<file path="config.mk">
export PLATFORM = ihp-sg13g2
export DESIGN_NAME = duc_iq_interpolator
export DESIGN_NICKNAME = d
export VERILOG_FILES = /design/src/rtl/duc_iq_interpolator.sv
export SDC_FILE = /design/constraint.sdc
export NUM_CORES = 1
export LEC_CHECK = 0
export BUFFER_PORTS_ARGS = -buffer_cell sg13g2_buf_2
export CAP_MARGIN = 25
export CORE_AREA = 20 20 443 278
export DETAILED_ROUTE_END_ITERATION = 10
export DIE_AREA = 0 0 463 298
export PLACE_DENSITY_LB_ADDON = 0.1
export SYNTH_ARGS = -nofsm -noshare
export SYNTH_HDL_FRONTEND = slang
export SYNTH_SLANG_ARGS = --single-unit
</file>
<file path="constraint.sdc">
create_clock -name sys_clk -period 4 [get_ports sys_clk]
set_clock_uncertainty 0.2 [all_clocks]
set_input_delay 0.4 -clock sys_clk [delete_from_list [all_inputs] [get_ports sys_clk]]
set_output_delay 0.4 -clock sys_clk [all_outputs]
set_load 0.01 [all_outputs]
</file>
<file path="src/rtl/duc_iq_interpolator.sv">
// I/Q linear interpolator ahead of the up-converter.
// Input pairs are buffered in a small FIFO. The engine emits L = 2^INTERP_LOG2 outputs
// per input, stepping linearly from the previous sample towards the current one.
module duc_iq_interpolator #(
    parameter int unsigned DATA_W      = 16,
    parameter int unsigned INTERP_LOG2 = 2,
    parameter int unsigned FIFO_DEPTH  = 4
) (
    input  logic              sys_clk,
    input  logic              rst,
    input  logic              s_valid,
    output logic              s_ready,
    input  logic [DATA_W-1:0] s_i,
    input  logic [DATA_W-1:0] s_q,
    output logic              m_valid,
    input  logic              m_ready,
    output logic [DATA_W-1:0] m_i,
    output logic [DATA_W-1:0] m_q,
    output logic              empty,
    output logic [7:0]        underrun_cnt
);

    localparam int unsigned PW = DATA_W + 1 + INTERP_LOG2;
    localparam int unsigned AW = $clog2(FIFO_DEPTH);
    localparam int unsigned CW = $clog2(FIFO_DEPTH + 1);

    typedef enum logic {StIdle, StRun} state_e;

    // FIFO storage and bookkeeping
    logic [2*DATA_W-1:0] mem_q [FIFO_DEPTH];
    logic [AW-1:0]       wr_ptr_q, rd_ptr_q;
    logic [CW-1:0]       count_q;
    logic                push, pop;
    logic [2*DATA_W-1:0] fifo_rd;

    // Engine state
    state_e                 state_q, state_d;
    logic [DATA_W-1:0]      prev_i_q, prev_i_d, prev_q_q, prev_q_d;
    logic [DATA_W-1:0]      curr_i_q, curr_i_d, curr_q_q, curr_q_d;
    logic [INTERP_LOG2-1:0] k_q, k_d;
    logic                   m_valid_q, m_valid_d;
    logic [DATA_W-1:0]      m_i_q, m_i_d, m_q_q, m_q_d;
    logic [7:0]             underrun_q, underrun_d;
    logic                   out_free;
    logic [DATA_W-1:0]      y_i, y_q;

    // prev + floor((curr - prev) * k / L); result always lies between prev and curr
    function automatic logic [DATA_W-1:0] interp(input logic [DATA_W-1:0]      p,
                                                 input logic [DATA_W-1:0]      c,
                                                 input logic [INTERP_LOG2-1:0] k);
        logic signed [PW-1:0] pe, ce, d, kk, prod, y;
        pe   = {{(PW-DATA_W){p[DATA_W-1]}}, p};
        ce   = {{(PW-DATA_W){c[DATA_W-1]}}, c};
        d    = ce - pe;
        kk   = {{(PW-INTERP_LOG2){1'b0}}, k};
        prod = d * kk;
        y    = pe + (prod >>> INTERP_LOG2);
        return y[DATA_W-1:0];
    endfunction

    assign s_ready      = (count_q < CW'(FIFO_DEPTH));
    assign empty        = (count_q == '0);
    assign push         = s_valid && s_ready;
    assign fifo_rd      = mem_q[rd_ptr_q];
    assign out_free     = !m_valid_q || m_ready;
    assign y_i          = interp(prev_i_q, curr_i_q, k_q);
    assign y_q          = interp(prev_q_q, curr_q_q, k_q);
    assign m_valid      = m_valid_q;
    assign m_i          = m_i_q;
    assign m_q          = m_q_q;
    assign underrun_cnt = underrun_q;

    // FIFO data array; contents need no reset since count gates every read
    always_ff @(posedge sys_clk) begin
        if (push) begin
            mem_q[wr_ptr_q] <= {s_i, s_q};
        end
    end

    // FIFO pointers and occupancy
    always_ff @(posedge sys_clk) begin
        if (rst) begin
            wr_ptr_q <= '0;
            rd_ptr_q <= '0;
            count_q  <= '0;
        end else begin
            if (push) wr_ptr_q <= wr_ptr_q + AW'(1);
            if (pop)  rd_ptr_q <= rd_ptr_q + AW'(1);
            if (push && !pop)      count_q <= count_q + CW'(1);
            else if (pop && !push) count_q <= count_q - CW'(1);
        end
    end

    // Engine and output register state
    always_ff @(posedge sys_clk) begin
        if (rst) begin
            state_q    <= StIdle;
            prev_i_q   <= '0;
            prev_q_q   <= '0;
            curr_i_q   <= '0;
            curr_q_q   <= '0;
            k_q        <= '0;
            m_valid_q  <= 1'b0;
            m_i_q      <= '0;
            m_q_q      <= '0;
            underrun_q <= '0;
        end else begin
            state_q    <= state_d;
            prev_i_q   <= prev_i_d;
            prev_q_q   <= prev_q_d;
            curr_i_q   <= curr_i_d;
            curr_q_q   <= curr_q_d;
            k_q        <= k_d;
            m_valid_q  <= m_valid_d;
            m_i_q      <= m_i_d;
            m_q_q      <= m_q_d;
            underrun_q <= underrun_d;
        end
    end

    // Next-state: load a segment when idle, step the phase while the output is free
    always_comb begin
        state_d    = state_q;
        prev_i_d   = prev_i_q;
        prev_q_d   = prev_q_q;
        curr_i_d   = curr_i_q;
        curr_q_d   = curr_q_q;
        k_d        = k_q;
        m_valid_d  = m_valid_q;
        m_i_d      = m_i_q;
        m_q_d      = m_q_q;
        underrun_d = underrun_q;
        pop        = 1'b0;
        case (state_q)
            StIdle: begin
                if (out_free) m_valid_d = 1'b0;
                if (!empty) begin
                    pop      = 1'b1;
                    curr_i_d = fifo_rd[2*DATA_W-1:DATA_W];
                    curr_q_d = fifo_rd[DATA_W-1:0];
                    k_d      = '0;
                    state_d  = StRun;
                end
            end
            StRun: begin
                if (out_free) begin
                    m_i_d     = y_i;
                    m_q_d     = y_q;
                    m_valid_d = 1'b1;
                    k_d       = k_q + INTERP_LOG2'(1);
                    if (k_q == '1) begin
                        prev_i_d = curr_i_q;
                        prev_q_d = curr_q_q;
                        if (!empty) begin
                            // Chain straight into the next segment without a bubble
                            pop      = 1'b1;
                            curr_i_d = fifo_rd[2*DATA_W-1:DATA_W];
                            curr_q_d = fifo_rd[DATA_W-1:0];
                            k_d      = '0;
                        end else begin
                            state_d = StIdle;
                            if (underrun_q != 8'hFF) underrun_d = underrun_q + 8'd1;
                        end
                    end
                end
            end
            default: state_d = StIdle;
        endcase
    end

endmodule

</file>
---- Word-level counts from Yosys, hierarchy flattened ----
Memory sizes are Yosys's and may differ from the RTL's. A register that Yosys moved wholly into a read port is not among the register bits.
Index checks and enable logic that the tools add are counted.
word-level totals
  flip-flop bits (word level) ............. 115
  bits in writable memories ............... 128
  bits of input ports ..................... 36
  output and inout bits ................... 43
  logic and storage cells ................. 78
  memories ................................ 1
operators by class
  $add $sub $neg .......................... 10
  multipliers ............................. 2
  order comparisons ....................... 1
  equal/unequal tests ..................... 6
  mux-type cells .......................... 29
  bitwise logic cells ..................... 1
  reductions and logical operators ........ 15
memories
  memory  depth  width  read ports  clocked after Yosys merged registers in  wr ports  RTL line  source
  mem_q   4      32     1           1                                        1         30        logic [2*DATA_W-1:0] mem_q [FIFO_DEPTH];
operators by type and width
  operator                                                            count
  16-bit 2-to-1 mux                                                   6
  16-bit case mux with 2 select lines                                 2
  17-bit by 3-bit multiplier with 18-bit output                       2
  16-bit by 16-bit subtractor with 17-bit output                      2
  16-bit adder                                                        2
  2-bit 2-to-1 mux                                                    6
  1-bit 2-to-1 mux                                                    9
  8-bit by 1-bit adder with 8-bit output, second input constant       1
  8-bit != test, second input constant                                1
  2-bit AND reduction                                                 4
  2-bit by 1-bit adder with 2-bit output, second input constant       3
  3-bit 2-to-1 mux                                                    2
  1-bit case mux with 2 select lines                                  3
  5-bit AND reduction                                                 1
  2-bit by 1-bit != test with 1-bit output, second input constant     2
  2-bit != test, second input constant                                2
  2-bit case mux with 2 select lines                                  1
  3-bit by 1-bit adder with 3-bit output, second input constant       1
  1-bit logical AND                                                   3
  1-bit zero test                                                     3
  3-bit zero test                                                     1
  3-bit less-than comparator, second input constant                   1
  3-bit AND reduction                                                 1
  3-bit by 1-bit subtractor with 3-bit output, second input constant  1
  4 further kinds                                                     4

---- Depth between registers and ports, before layout ----
Gate-level depths: netlist of the first run.
  word-level depth ........................ 8
  mapped depth ............................ 31
  mapped depth without buffers ............ 20

---- Worst setup path before layout of the first run ----
No wires, ideal clock.
  kind .................................... register -> register
  from .................................... register curr_q_q[0]
  to ...................................... register m_q_q[15], in the netlist m_q[15]
  library setup time ...................... 0.119 ns
  arrival time ............................ 3.347 ns
  data required time ...................... 3.681 ns
  slack ................................... 0.334 ns
  stages on the path, launching flop included .. 30
  path buffers ............................ 9
  clock period less this slack ............ 3.666 ns
  cells stage by stage .................... dfrbpq_1 > buf_8 > nand2b_1 > buf_4 > a21o_1 > buf_4 > a221oi_1 > buf_4 > buf_16 > and3_2 > buf_2 > nor2_2 > a221oi_1 > a22oi_1 > a21o_2 > a22oi_1 > buf_1 > mux2_1 > or4_1 > and4_1 > buf_2 > nand3_1 > and3_2 > buf_4 > nand4_1 > and4_2 > and4_1 > nor4_2 > mux2_1 > nor2_2
between the ends
  word-level cells in the longest chain between the ends .. 3
RTL lines
  what                                            RTL line  source
  start: declaration                              39        logic [DATA_W-1:0] curr_i_q, curr_i_d, curr_q_q, curr_q_d;
  start signal: assignment                        112       curr_q_q <= curr_q_d;
  16-bit by 16-bit subtractor with 17-bit output  54        d = ce - pe;
  17-bit by 3-bit multiplier with 18-bit output   56        prod = d * kk;
  16-bit adder                                    57        y = pe + (prod >>> INTERP_LOG2);
  end signal: assignment                          116       m_q_q <= m_q_d;
  end: declaration                                42        logic [DATA_W-1:0] m_i_q, m_i_d, m_q_q, m_q_d;
No other way between the ends.
A chain may end at the register's enable or synchronous reset.

---- Worst setup path in the final report of the first run ----
  from .................................... register curr_q_q[2]
  to ...................................... register m_q_q[15], in the netlist m_q[15]
Same word-level chain as after synthesis.

==> results of run 1 <==
## timing repair
action	CTS	global route
gates resized for setup	0	31
setup buffers	0	37
hold buffers	0	0
endpoints found under the setup margin	0	9
## layout make-up
cell class,count,area [sq um],share of cell area
timing repair buffer,358,2800,0.0774
inverter,46,252,0.00697
tie,245,1780,0.0491
clock buffer,42,1880,0.0521
multi-input combinational,1565,17500,0.483
sequential,245,12000,0.332
## final timing paths
check	start	end	depth (start not counted)
max	curr_q_q[2]	m_q[15]	25
min	m_i[2]	m_i[2]	2
max reg2reg	curr_q_q[2]	m_q[15]	25
min reg2reg	m_i[2]	m_i[2]	2
## sequential cells by signal, indices dropped and copies added, names as in the netlist, 2 cells and up, named ones only
| register | cells |
|---|---|
| curr_q_q | 16 |
| wr_ptr_q | 2 |
| count_q | 3 |
| underrun_cnt | 8 |
| prev_q_q | 16 |
| m_i | 16 |
| k_q | 2 |
| m_q | 16 |
| curr_i_q | 16 |
| mem_q | 128 |
| prev_i_q | 16 |
| rd_ptr_q | 2 |
## layer usage
metal	wire [microns]	GRT usage	vias up
Metal5	21	0	-
Metal4	1050	0.00115	2
Metal3	34900	0.121	186
Metal2	33600	0.137	6728
Metal1	-	-	8020
## report_power, final
group / total (mW) / internal (mW) / switching, mW
Sequential: 4.38 / 4.09 / 0.285
Combinational: 2.41 / 1.13 / 1.28
Clock: 2.33 / 1.51 / 0.817
## per-stage QoR
step | total power, mW | instance area, sq um | worst slack [ns]
floorplan | 6.24 | 33800 | 0.334
global placement | 6.77 | 33900 | 0.161
global route | 9.59 | 36200 | -0.0334
detailed placement | 6.79 | 33900 | 0.0939
finish | 9.12 | 36200 | 0.229
CTS | 9.15 | 35800 | 0.0757
## critical path, stage by stage, from the launching register on
cell,delay [ns]
dfrbpq_1,0.23
nand2b_1,0.13
a221oi_1,0.14
buf_2,0.13
buf_1,0.08
buf_1,0.08
a21o_1,0.11
nand4_1,0.24
nor4_1,0.27
a221oi_1,0.09
a22oi_1,0.14
a21o_2,0.12
a22oi_1,0.11
buf_1,0.12
a22oi_1,0.11
xor2_1,0.13
buf_2,0.12
nor2_1,0.05
o21ai_1,0.10
and3_2,0.19
nand4_1,0.14
and4_2,0.15
and4_1,0.10
nor4_2,0.15
mux2_1,0.19
nor2_2,0.04
## cell usage after synthesis, types with 32 or more instances
| cell type | instances | area (sq um) |
|---|---|---|
| nand2_1 | 267 | 1940 |
| dfrbpq_1 | 245 | 12000 |
| buf_1 | 186 | 1350 |
| a21oi_1 | 166 | 1510 |
| nor2_1 | 157 | 1140 |
| mux2_1 | 156 | 2830 |
| o21ai_1 | 113 | 1030 |
| nor3_1 | 88 | 798 |
| xnor2_1 | 88 | 1280 |
| nand3_1 | 70 | 635 |
| buf_2 | 61 | 553 |
| nand2b_1 | 58 | 526 |
| inv_1 | 46 | 250 |
| xor2_1 | 42 | 610 |
| nor4_1 | 40 | 435 |
| a221oi_1 | 39 | 566 |
| a21o_1 | 35 | 445 |
| nor2b_1 | 34 | 308 |
| mux4_1 | 32 | 1220 |
## cells by family (layout without fill, tap and decap cells)
group | Yosys count | in the layout | synth area share
AOI/OAI and AO/OA | 389 | 389 | 0.123
xor gates and xnor gates | 130 | 130 | 0.0589
buffers and inverters | 319 | 446 | 0.0839
DFF | 245 | 245 | 0.375
muxes | 188 | 188 | 0.126
other | 1 | 245 | 0.000226
and+or+nand+nor | 858 | 858 | 0.233
==> results.py, run 1 <==
metrics = {
    "logic_synthesis": {
        "yosysSeqAreaShare": 0.375,
        "netlist_instances": 2130,
        "yosys.cell_types.count": 41,
        "yosysWarningCount": 1,
        "syn-cell-area_sq_um": 32000,
        "syn_avg_cell_area_sq_um": 15.0,
        "ys.flop_type": "dfrbpq_1",
        "ys_ff_latch": 245,
    },
    "drt": {
        "drt-vias-per-instance": 5.97,
        "drc": 0,
        "ant_nets": 0,
        "wire_per_inst_microns": 27.8,
        "totalWireLength_mm": 69.6,
        "drt_iter0_drc": 700,
        "first_pass_iters": 4,
        "num_vias": 14900,
    },
    "layout": {
        "layout_commonest_cell": "nand2_1",
        "area.growth.synth_to_final_pct": 12.9,
        "finalNonFillerCells": 2501,
        "post_route_cells_drive_above_1_share": 0.0772,
        "diodes": 0,
        "nets": 2537,
        "fillerInstances": 7034,
        "fin_util": 0.338,
        "most-common-layout-cells": "267 x nand2_1, 252 x buf_1, 245 x tiehi",
    },
    "clock_tree": {
        "numCtsBuffers": 40,
        "cts_max_level": 3,
        "clock_path_buffers": 3,
        "clk_pin_slew_ns": 0.02,
        "cts_root_buffer": "buf_16",
        "cts.sinks": 245,
        "cts_tree": "done",
        "clk-insertion-delay-late_ns": 0.27,
    },
    "place": {
        "port_buffers": 78,
        "hpwlAfterDp_mm": 55.4,
        "dp_cells": 2422,
        "gp_congestion": 0.459,
    },
    "timing": {
        "slew_headroom": 0.683,
        "slew_violations": 0,
        "hold_viol_final": 0,
        "setup_tns_ns": 0,
        "rsz0062_at_grt": "yes",
        "timing.fmax_ghz": 0.265,
        "hold_ws_ns": 0.0907,
        "worst_slew_pin_slew_ns": 0.795,
        "drv_fanout": 0,
        "min_period_ns": 3.77,
        "finalSetupViolCount": 0,
        "min_period_over_period": 0.943,
    },
    "setup_path": {
        "startpoint_type": "register",
        "path_max_fanout": 7,
        "crit_required_ns": 3.95,
        "reg2reg_slack_ns": 0.23,
        "cp.arrival_ns": 3.72,
        "path_class": "register to register",
        "end_kind": "register",
    },
    "floorplanning": {
        "num_io_pins": 79,
        "die_h_microns": 298,
        "initial_utilization": 0.300,
        "tap_cells": 0,
        "dieArea_sq_um": 138000,
        "chipWidth_microns": 463,
        "core_sq_um": 107000,
        "rows": 67,
    },
    "power_and_ir_drop": {
        "worst_ir_drop_vdd_mv": 3.01,
        "powerDensity_nw_per_um2": 252,
        "power.leakage_nw": 4580,
    },
    "global_route": {
        "antenna_found_initial": 0,
        "grt_max_degree": 9,
        "grt_first_pass_wirelength_mm": 108,
        "grt.total_usage": 0.0646,
        "grt_overflow_total": 0,
        "first_global_vias": 15900,
    },
    "run_status": {
        "status": "completed",
    },
    "hold_path": {
        "hold_class": "register to register",
    },
    "run": {
        "cap_viol_max_count": 0,
    },
}
(Power assumes the default switching activity.)
==> inputs of run 2 (changes only) <==
Settings changed: PLACE_DENSITY set to 0.5, PLACE_DENSITY_LB_ADDON 0.1 to unset.
Clock period 4 ns to 3.4 ns, I/O delays scaled along.
==> results.py, run 2 (same netlist as run 1, synthesis figures left out) <==
metrics = {
    "drt": {
        "drt-vias-per-instance": 5.76,
        "wire_per_inst_microns": 25.5,
        "wl_metal2_mm": 36.0,
        "drt_iter0_drc": 836,
        "routed.top_layer": "Metal4",
        "ant_nets": 0,
        "metal3WireLength_mm": 34.5,
        "first_pass_iters": 4,
        "drc": 0,
        "num_vias": 16300,
        "totalWireLength_mm": 72.1,
        "dr_wl_metal4_mm": 1.55,
    },
    "clock_tree": {
        "clk_pin_slew_ns": 0.03,
        "cts_max_level": 3,
        "cts_tree": "done",
        "numCtsBuffers": 40,
        "clk-insertion-delay-late_ns": 0.27,
        "cts.sinks": 245,
        "cts_root_buffer": "buf_16",
        "clock_path_buffers": 3,
    },
    "timing": {
        "rsz0062_at_grt": "yes",
        "timing.fmax_ghz": 0.276,
        "finalSetupViolCount": 9,
        "slew_headroom": 0.777,
        "worst_slew_pin_slew_ns": 0.558,
        "fin_ws_ns": -0.221,
        "slew_violations": 0,
        "hold_viol_final": 0,
        "drv_fanout": 0,
        "min_period_over_period": 1.07,
        "setup_tns_ns": -1.07,
        "hold_ws_ns": 0.0837,
        "min_period_ns": 3.62,
    },
    "layout": {
        "post_route_cells_drive_above_1_share": 0.111,
        "area.growth.synth_to_final_pct": 21.8,
        "seqCellArea_sq_um": 12000,
        "most-common-layout-cells": "503 x buf_1, 263 x nand2_1, 245 x tiehi",
        "layout_commonest_cell": "buf_1",
        "nets": 2859,
        "finalNonFillerCells": 2823,
        "top_register": "mem_q",
        "largest_reg_flops": 128,
        "multi_input_area_sq_um": 17700,
        "diodes": 0,
        "fillerInstances": 6956,
    },
    "place": {
        "port_buffers": 78,
        "dpl_worst_slack_ns": -0.372,
        "gp_congestion": 0.474,
        "dp_cells": 2697,
        "hpwlAfterDp_mm": 56.7,
    },
    "floorplanning": {
        "num_io_pins": 79,
        "tap_cells": 0,
        "core_sq_um": 107000,
        "initial_utilization": 0.300,
        "chipWidth_microns": 463,
        "rows": 67,
        "dieArea_sq_um": 138000,
        "die_h_microns": 298,
    },
    "run_status": {
        "violations": "negative setup slack",
        "status": "finished, violations left",
    },
    "setup_path": {
        "reg2reg_slack_ns": -0.22,
        "crit_family": "simple AND/OR/NAND/NOR gates",
        "cp.arrival_ns": 3.57,
        "path_max_fanout": 5,
        "cp_common_cell": "nor3_2",
        "cpPeakStageDelay_ns": 0.26,
        "worst-path-buf-inv": 5,
        "crit_path_top_delay_cell": "or4_1",
        "crit_required_ns": 3.35,
        "path_cells": "xor2_1 -> buf_2 -> mux2_1 -> a221oi_1 -> buf_2 -> nand2b_2 -> nor3_2 -> buf_1 -> nor3_2 -> xnor2_1 -> a221oi_1 -> or4_1 -> a221oi_1 -> or4_1 -> and4_2 -> a22oi_1 -> buf_2 -> nand4_1 -> and4_2 -> nand3_1 -> buf_1 -> and3_1 -> nor3_2 -> nor3_2",
        "end_kind": "register",
        "startpoint_type": "register",
        "path_class": "register to register",
    },
    "hold_path": {
        "hold_class": "input pin to register",
    },
    "power_and_ir_drop": {
        "p_int_mw": 8.14,
        "p_sw_mw": 2.91,
        "switching_share": 0.263,
        "worst_ir_drop_vdd_mv": 31.0,
        "p_comb_frac": 0.288,
        "p_clk_frac": 0.247,
        "powerDensity_nw_per_um2": 283,
        "power_frac_seq": 0.464,
        "power.leakage_nw": 4420,
    },
    "run": {
        "cap_viol_max_count": 0,
    },
    "global_route": {
        "grt_first_pass_wirelength_mm": 112,
        "grt_max_degree": 9,
        "first_global_vias": 17000,
        "grt.total_usage": 0.0664,
        "antenna_found_initial": 0,
        "grt_overflow_total": 0,
    },
}
run 2: changes by cell type in the layout (fill, tap and decap cells not counted), moves of 6 or more:
cell / change
a21oi_1: -10
a21oi_2: +10
buf_1: +251
buf_2: +60
buf_8: +7
dfrbpq_1: -7
dfrbpq_2: +7
nor2_1: -6
nor2_2: +6
nor3_1: -12
nor3_2: +12
nor4_1: -6
nor4_2: +6
run 2: cell type report:
type	count	share of cell area
Timing Repair Buffer	680	0.138
Sequential cell	245	0.308
Multi-Input combinational cell	1565	0.454
Tie cell	245	0.0456
Clock buffer	42	0.0482
Inverter	46	0.00641
run 2: routing by layer:
layer / vias up / GRT usage
Metal1: 8671 / -
Metal2: 7268 / 0.149
Metal3: 324 / 0.119
Metal4: 0 / 0
Metal5: - / 0
run 2: power groups by stage:
| stage | Clock, mW | Combinational (mW) | Sequential (mW) |
|---|---|---|---|
| final | 2.73 | 3.19 | 5.13 |
| after global routing | 2.89 | 3.52 | 5.19 |
| after CTS | 2.78 | 3.11 | 5.14 |
| after detailed placement | 0 | 3.05 | 5.17 |
| after global placement | 0 | 3.00 | 5.15 |
| after floorplan | 0 | 2.37 | 4.99 |
run 2: repair_timing:
action,in CTS,in global routing
hold buffers,0,0
pin swaps,46,95
setup buffers,44,47
setup endpoints to repair,9,15
resized for setup,26,68
run 2: worst paths after layout:
kind	cells past startpoint	from	to
max	24	curr_q_q[2]	m_q[14]
min	2	rst	m_q[11]
min reg2reg	2	m_q[6]	m_q[6]
max reg2reg	24	curr_q_q[2]	m_q[14]
run 2: worst register-to-register path, stage delays in order (launching register included):
cell and delay [ns]:
dfrbpq_2 0.20, xor2_1 0.13, buf_2 0.10, mux2_1 0.15, a221oi_1 0.20, buf_2 0.15, nand2b_2 0.11, nor3_2 0.05
buf_1 0.09, nor3_2 0.12, xnor2_1 0.15, a221oi_1 0.12, or4_1 0.26, a221oi_1 0.21, or4_1 0.16, and4_2 0.20
a22oi_1 0.09, buf_2 0.11, nand4_1 0.07, and4_2 0.21, nand3_1 0.12, buf_1 0.10, and3_1 0.08, nor3_2 0.09
nor3_2 0.05
run 2: stage by stage:
| step | instance area (sq um) | utilization | total power [mW] |
|---|---|---|---|
| after floorplan | 33900 | - | 7.36 |
| after global placement | 36100 | 0.338 | 8.14 |
| after detailed placement | 36100 | 0.338 | 8.22 |
| after CTS | 38500 | 0.360 | 11.0 |
| after global routing | 39000 | 0.365 | 11.6 |
| final | 39000 | 0.365 | 11.1 |
